$ cat src/rtl/seat_pkg.sv
// Shared seat-table definitions used by both the read and write paths.
package seat_pkg;

  localparam int unsigned NUM_SEATS = 32;
  localparam int unsigned SEAT_W    = 5;
  localparam int unsigned TIME_W    = 11;
  localparam int unsigned STUDENT_W = 32;

  typedef enum logic [1:0] {
    SeatEmpty    = 2'b00,
    SeatSeated   = 2'b01,
    SeatAway     = 2'b10,
    SeatReserved = 2'b11
  } seat_state_t;

  typedef enum logic {
    OpLookup   = 1'b0,
    OpFindFree = 1'b1
  } req_op_t;

endpackage

$ cat src/rtl/seat_elapsed_calc.sv
// Elapsed time since a seat's last write, plus the away-too-long check.
// Pure combinational; the timer is free-running so the subtraction wraps.
module seat_elapsed_calc
  import seat_pkg::*;
(
  input  logic [TIME_W-1:0] now_i,
  input  logic [TIME_W-1:0] stamp_i,
  input  logic [TIME_W-1:0] limit_i,
  input  logic              away_i,
  output logic [TIME_W-1:0] elapsed_o,
  output logic              overtime_o
);

  // Modular difference; overtime only when strictly past the limit.
  always_comb begin
    elapsed_o  = now_i - stamp_i;
    overtime_o = away_i && (elapsed_o > limit_i);
  end

endmodule

$ cat src/rtl/seat_status_reader.sv
// Read-side responder for the seat record memory: single-seat lookup and
// first-free-seat scan over a synchronous read port. Never writes records.
module seat_status_reader
  import seat_pkg::*;
(
  input  logic                 clk,
  input  logic                 rst_n,
  input  logic                 req_valid,
  output logic                 req_ready,
  input  logic                 req_op,
  input  logic [SEAT_W-1:0]    req_seat,
  input  logic [TIME_W-1:0]    now_time,
  input  logic [TIME_W-1:0]    limit_time,
  output logic                 mem_rd_en,
  output logic [SEAT_W-1:0]    mem_rd_addr,
  input  logic [STUDENT_W-1:0] mem_rd_student,
  input  logic [1:0]           mem_rd_state,
  input  logic [TIME_W-1:0]    mem_rd_stamp,
  output logic                 rsp_valid,
  input  logic                 rsp_ready,
  output logic [SEAT_W-1:0]    rsp_seat,
  output logic [STUDENT_W-1:0] rsp_student,
  output logic [1:0]           rsp_state,
  output logic [TIME_W-1:0]    rsp_elapsed,
  output logic                 rsp_found,
  output logic                 rsp_overtime
);

  typedef enum logic [2:0] {
    StIdle,
    StRead,
    StScan,
    StCheck,
    StResp
  } reader_state_t;

  localparam logic [SEAT_W:0]   NumSeatsW = (SEAT_W+1)'(NUM_SEATS);
  localparam logic [SEAT_W:0]   CntOne    = (SEAT_W+1)'(1);
  localparam logic [SEAT_W-1:0] LastSeat  = SEAT_W'(NUM_SEATS - 1);

  reader_state_t        state_q;
  logic                 req_ready_q;
  logic [SEAT_W-1:0]    req_seat_q;
  logic                 seat_bad_q;
  // Scan counter holds the address issued this cycle; data on the read port
  // belongs to cnt_q - 1. Extra bit lets it reach NUM_SEATS for the final
  // data-only cycle.
  logic [SEAT_W:0]      cnt_q;
  logic                 mem_rd_en_q;
  logic [SEAT_W-1:0]    mem_rd_addr_q;
  logic                 rsp_valid_q;
  logic [SEAT_W-1:0]    rsp_seat_q;
  logic [STUDENT_W-1:0] rsp_student_q;
  logic [1:0]           rsp_state_q;
  logic [TIME_W-1:0]    rsp_elapsed_q;
  logic                 rsp_found_q;
  logic                 rsp_overtime_q;

  seat_state_t          rd_state;
  logic                 rd_empty;
  logic [TIME_W-1:0]    calc_elapsed;
  logic                 calc_overtime;
  logic [TIME_W-1:0]    rec_elapsed;
  logic [SEAT_W:0]      cnt_inc;
  logic [SEAT_W:0]      cnt_dec;
  logic                 scan_hit;
  logic                 req_bad;

  seat_elapsed_calc u_elapsed_calc (
    .now_i      (now_time),
    .stamp_i    (mem_rd_stamp),
    .limit_i    (limit_time),
    .away_i     (rd_state == SeatAway),
    .elapsed_o  (calc_elapsed),
    .overtime_o (calc_overtime)
  );

  // Decode the record currently on the read port and scan bookkeeping.
  always_comb begin
    rd_state    = seat_state_t'(mem_rd_state);
    rd_empty    = (rd_state == SeatEmpty);
    rec_elapsed = rd_empty ? '0 : calc_elapsed;
    cnt_inc     = cnt_q + CntOne;
    cnt_dec     = cnt_q - CntOne;
    // First scan cycle has no data yet, so it can never hit.
    scan_hit    = (cnt_q != '0) && rd_empty;
    req_bad     = ({1'b0, req_seat} >= NumSeatsW);
  end

  // Request/response FSM with all outputs registered.
  always_ff @(posedge clk or negedge rst_n) begin
    if (!rst_n) begin
      state_q        <= StIdle;
      req_ready_q    <= 1'b1;
      req_seat_q     <= '0;
      seat_bad_q     <= 1'b0;
      cnt_q          <= '0;
      mem_rd_en_q    <= 1'b0;
      mem_rd_addr_q  <= '0;
      rsp_valid_q    <= 1'b0;
      rsp_seat_q     <= '0;
      rsp_student_q  <= '0;
      rsp_state_q    <= '0;
      rsp_elapsed_q  <= '0;
      rsp_found_q    <= 1'b0;
      rsp_overtime_q <= 1'b0;
    end else begin
      unique case (state_q)
        StIdle: begin
          if (req_valid) begin
            req_ready_q <= 1'b0;
            req_seat_q  <= req_seat;
            if (req_op == OpFindFree) begin
              state_q       <= StScan;
              cnt_q         <= '0;
              mem_rd_en_q   <= 1'b1;
              mem_rd_addr_q <= '0;
            end else begin
              state_q       <= StRead;
              seat_bad_q    <= req_bad;
              mem_rd_en_q   <= !req_bad;
              mem_rd_addr_q <= req_seat;
            end
          end
        end

        StRead: begin
          mem_rd_en_q <= 1'b0;
          state_q     <= StCheck;
        end

        StCheck: begin
          rsp_valid_q <= 1'b1;
          state_q     <= StResp;
          if (seat_bad_q) begin
            // Out-of-range seat: no read was issued, answer with all zeros.
            rsp_seat_q     <= '0;
            rsp_student_q  <= '0;
            rsp_state_q    <= '0;
            rsp_elapsed_q  <= '0;
            rsp_found_q    <= 1'b0;
            rsp_overtime_q <= 1'b0;
          end else begin
            rsp_seat_q     <= req_seat_q;
            rsp_student_q  <= mem_rd_student;
            rsp_state_q    <= mem_rd_state;
            rsp_elapsed_q  <= rec_elapsed;
            rsp_found_q    <= !rd_empty;
            rsp_overtime_q <= calc_overtime;
          end
        end

        StScan: begin
          if (scan_hit || (cnt_q == NumSeatsW)) begin
            // Either a free seat or the last record; any read still in
            // flight is simply dropped.
            rsp_valid_q    <= 1'b1;
            mem_rd_en_q    <= 1'b0;
            state_q        <= StResp;
            rsp_seat_q     <= scan_hit ? cnt_dec[SEAT_W-1:0] : LastSeat;
            rsp_found_q    <= scan_hit;
            rsp_student_q  <= mem_rd_student;
            rsp_state_q    <= mem_rd_state;
            rsp_elapsed_q  <= rec_elapsed;
            rsp_overtime_q <= calc_overtime;
          end else begin
            cnt_q         <= cnt_inc;
            mem_rd_en_q   <= (cnt_inc < NumSeatsW);
            mem_rd_addr_q <= cnt_inc[SEAT_W-1:0];
          end
        end

        StResp: begin
          if (rsp_ready) begin
            rsp_valid_q <= 1'b0;
            req_ready_q <= 1'b1;
            state_q     <= StIdle;
          end
        end

        default: begin
          state_q     <= StIdle;
          req_ready_q <= 1'b1;
          rsp_valid_q <= 1'b0;
          mem_rd_en_q <= 1'b0;
        end
      endcase
    end
  end

  assign req_ready    = req_ready_q;
  assign mem_rd_en    = mem_rd_en_q;
  assign mem_rd_addr  = mem_rd_addr_q;
  assign rsp_valid    = rsp_valid_q;
  assign rsp_seat     = rsp_seat_q;
  assign rsp_student  = rsp_student_q;
  assign rsp_state    = rsp_state_q;
  assign rsp_elapsed  = rsp_elapsed_q;
  assign rsp_found    = rsp_found_q;
  assign rsp_overtime = rsp_overtime_q;

endmodule

$ cat config.mk
export PLATFORM = asap7
export DESIGN_NAME = seat_status_reader
export DESIGN_NICKNAME = d
export VERILOG_FILES = /design/src/rtl/seat_pkg.sv /design/src/rtl/seat_elapsed_calc.sv /design/src/rtl/seat_status_reader.sv
export SDC_FILE = /design/constraint.sdc
export NUM_CORES = 1
export LEC_CHECK = 0
export BUFFER_PORTS_ARGS = -buffer_cell BUFx2_ASAP7_75t_R
export CAP_MARGIN = 10
export CORE_MARGIN = 1
export CORE_UTILIZATION = 45
export CORNER = WC
export DETAILED_ROUTE_END_ITERATION = 10
export PLACE_DENSITY = 0.69
export SLEW_MARGIN = 20
export SYNTH_ARGS = -nofsm -noshare
export SYNTH_HDL_FRONTEND = slang
export SYNTH_SLANG_ARGS = --single-unit
$ cat constraint.sdc
# times in ps, capacitances in fF
create_clock -name clk -period 1258 [get_ports clk]
set_input_delay 125.8 -clock clk [delete_from_list [all_inputs] [get_ports clk]]
set_output_delay 125.8 -clock clk [all_outputs]
set_load 0.5 [all_outputs]
==> reports/results.txt <==
Status: finished, final reports clean
GRT Total Usage: 8.919%
Crit Path Max Fanout: 40
Routed Wire Length: 1524 um
Crit Reg-Reg Endpoint: rsp_elapsed[9]
Top FF cell, synth: DFFASRHQNx1
Cell Chain, Critical Path: INVx1 > AND3x1 > OA21x2 > OAI21x1 > BUFx2 > AND2x2 > NAND2x1 > NOR3x1 > AO21x1
Max_slew headroom: 28.48%
Hold depth: 2
F_max: 1412 MHz
Worst Tran Pin Value: 228.9 ps
Die Ht: 14.37 um
Post-Syn Area: 68.86 um^2
Final GP Congestion: 0.5633
Ys async rst share: 100.0%
Sink of the worst hold path: req_seat_q[3]
CTS tree: done
Syn Inst Count: 507
Global-route wire length before repair: 2391 um
Flops & latches, synth: 74
Clock slew at reported path FFs: 37 ps
Most frequent cells in the layout: BUFx2, INVx1, DFFASRHQNx1, TIEHIx1, AO21x1
CTS Buffer Depth: 2
Crit path required time: 1346 ps
Vias in the first global route: 4932
Final setup viols: 0
Unique masters post-synth: 37
Detailed Place HPWL: 1200 um
Antenna cells: 0
Total Neg Setup Slack: 0 ps
Crit path largest cell delay: 121 ps
Root Driver: BUFx4
Post-cts hold buffer count: 0
Crit. End Element: flip-flop
Area Overhead vs Synth: 23.44%
Initial core utilization: 46.03%
Via count: 5393
Power Dens Cells: 3521 nW/um^2
Critical path arrival: 797 ps
Unrepaired setup endpoints after global routing: no
Largest net degree at the start of global routing: 48
Final worst path period share: 56.31%
H-tree Lvls: 3
CTS Buf Count: 9
Buffers on Ports: 136
DRC Markers: 0
Worst Reg-to-Reg Cells: 9
Filler cells: 828
FP Rows: 45
Post_cts resized: 0
Hold Path Class: primary input to flip-flop
Crit Path Class: flip-flop to flip-flop
Share of cells above drive strength 1: 35.20%
Reg2Reg Setup Slack: 550 ps
Leakage power total: 761.1 nW
Postcts setup bufs: 0
Max-slew violation total from the final report: 0
Setup Skew: 7.409 ps
Commonest non-fill, non-tap cell in the layout: BUFx2
RR Startpoint: state_q[1]
Io pins: 137
Slowest cell on crit path: DFFASRHQNx1
Starting DRC count in detailed routing: 77
Worst Path Buf+Inv: 2
Die width: 14.37 um
Vias per Instance: 6.716
Antenna Nets Post-Route: 0
Final Hold Viols: 0
Per-cell routed wire length: 1.898 um
Syn Area/Cell: 0.1358 um^2
CTS Sinks: 74
Pre-antenna DRT Iters: 4
Worst vdd ir: 0.9857 mV
Worst skew pair latency: 93 ps
Nets: 787
CORE AREA: 149.6 um^2
Synthesis Warnings: 1
Core Util, Final: 56.82%
CP delay by family, top: simple AND/OR/NAND/NOR gates
Worst setup SP type: flip-flop
Hold wc startpoint: req_seat[3]
Aggregate global routing overflow: 0
Total of max-cap violations: 0
Sequential area share after synthesis: 40.74%
Tmin final: 708.3 ps
Die ar.: 206.5 um^2
## registers in the layout, summed over array words and instances, names as in the netlist, 2 cells and up
| register | cells |
|---|---|
| cnt_q | 6 |
| state_q | 3 |
| rsp_state | 2 |
| req_seat_q | 5 |
| mem_rd_addr | 5 |
| rsp_student | 32 |
| rsp_seat | 5 |
| rsp_elapsed | 11 |
## stage by stage
step           area, um^2  hold slack, ps  worst slack, ps  instances  total power [mW]
6_report            85.00           60.76            549.7        803            0.2993
5_1_grt             85.00           53.00            529.4        803            0.3117
4_1_cts             84.80           56.22            460.0        801            0.2992
3_5_place_dp        83.06           82.45            466.2        786            0.2627
3_3_place_gp        83.06           82.84            486.7        786            0.2607
2_1_floorplan       72.05           79.06            644.8        580            0.2236
## logic make-up after synthesis
kind of cell / synth area share (%)
AOI/OAI and AO/OA: 24.94
and+or+nand+nor: 17.21
buffers and inverters: 8.469
DFF: 40.74
xor gates and xnor gates: 7.516
adders and majority gates: 1.059
other: 0.06352
## worst register-to-register path: stages, from the launching register on
cell and delay (ps):
DFFASRHQNx1 121, INVx1 36, AND3x1 92, OA21x2 61
OAI21x1 18, BUFx2 96, AND2x2 127, NAND2x1 78
NOR3x1 38, AO21x1 38
## power breakdown
part	internal, mW	total [mW]	switching (mW)
Clock	0.0178	0.0367	0.0188
Combinational	0.0800	0.155	0.0745
Sequential	0.0915	0.108	0.0159
## area by class of cell
class                           count  area [um^2]  share of cell area [%]
Multi-Input combinational cell    316        34.93                   41.10
Sequential cell                    74        28.05                   33.00
Timing Repair Buffer              141        10.35                   12.18
Tie cell                           74        3.237                   3.808
Clock buffer                       12        1.473                   1.732
Tap cell                           90        2.624                   3.087
Clock inverter                      3       0.2624                  0.3087
Inverter                           93        4.068                   4.786
## worst max path at each step
stage | startpoint | end | slack (ps) | cells after the start
floorplan | now_time[0] | rsp_overtime | 645 | 11
global placement | state_q[1] | rsp_student[25] | 487 | 8
detailed placement | state_q[1] | rsp_student[19] | 466 | 8
CTS | state_q[1] | rsp_student[19] | 460 | 8
global route | state_q[1] | rsp_student[19] | 529 | 8
finish | state_q[1] | rsp_elapsed[9] | 550 | 9
## Yosys cell counts, types with 4 or more instances
library cell	instances	area share, %
INVx1	93	5.9
DFFASRHQNx1	74	41
AO21x1	68	8.6
AND3x1	51	6.5
BUFx2	21	2.2
NAND2x1	21	2.7
XNOR2x2	21	4.9
AND2x2	17	2.2
OAI21x1	17	2.9
OR3x1	15	1.9
OA21x2	14	2.1
NOR2x1	11	1.4
OA211x2	9	1.5
OR2x2	9	1.1
AO221x1	8	1.7
XOR2x2	8	1.9
OA31x2	5	1.6
OAI22x1	5	1.1
AO31x2	4	1.4
AOI221x1	4	1.2
MAJx2	4	0.76
## metal layers
layer / part of all wire, % / up-vias / routed length, um / global-route usage, %
M7: 0 / - / 0 / 0
M6: 0 / 0 / 0 / 0
M5: 4.2 / 0 / 64 / 3.312
M4: 11 / 62 / 174 / 3.388
M3: 44 / 376 / 665 / 15.75
M2: 41 / 2934 / 619 / 21.72
M1: - / 2021 / - / -
Note: power is estimated with default switching activity, not from simulation.
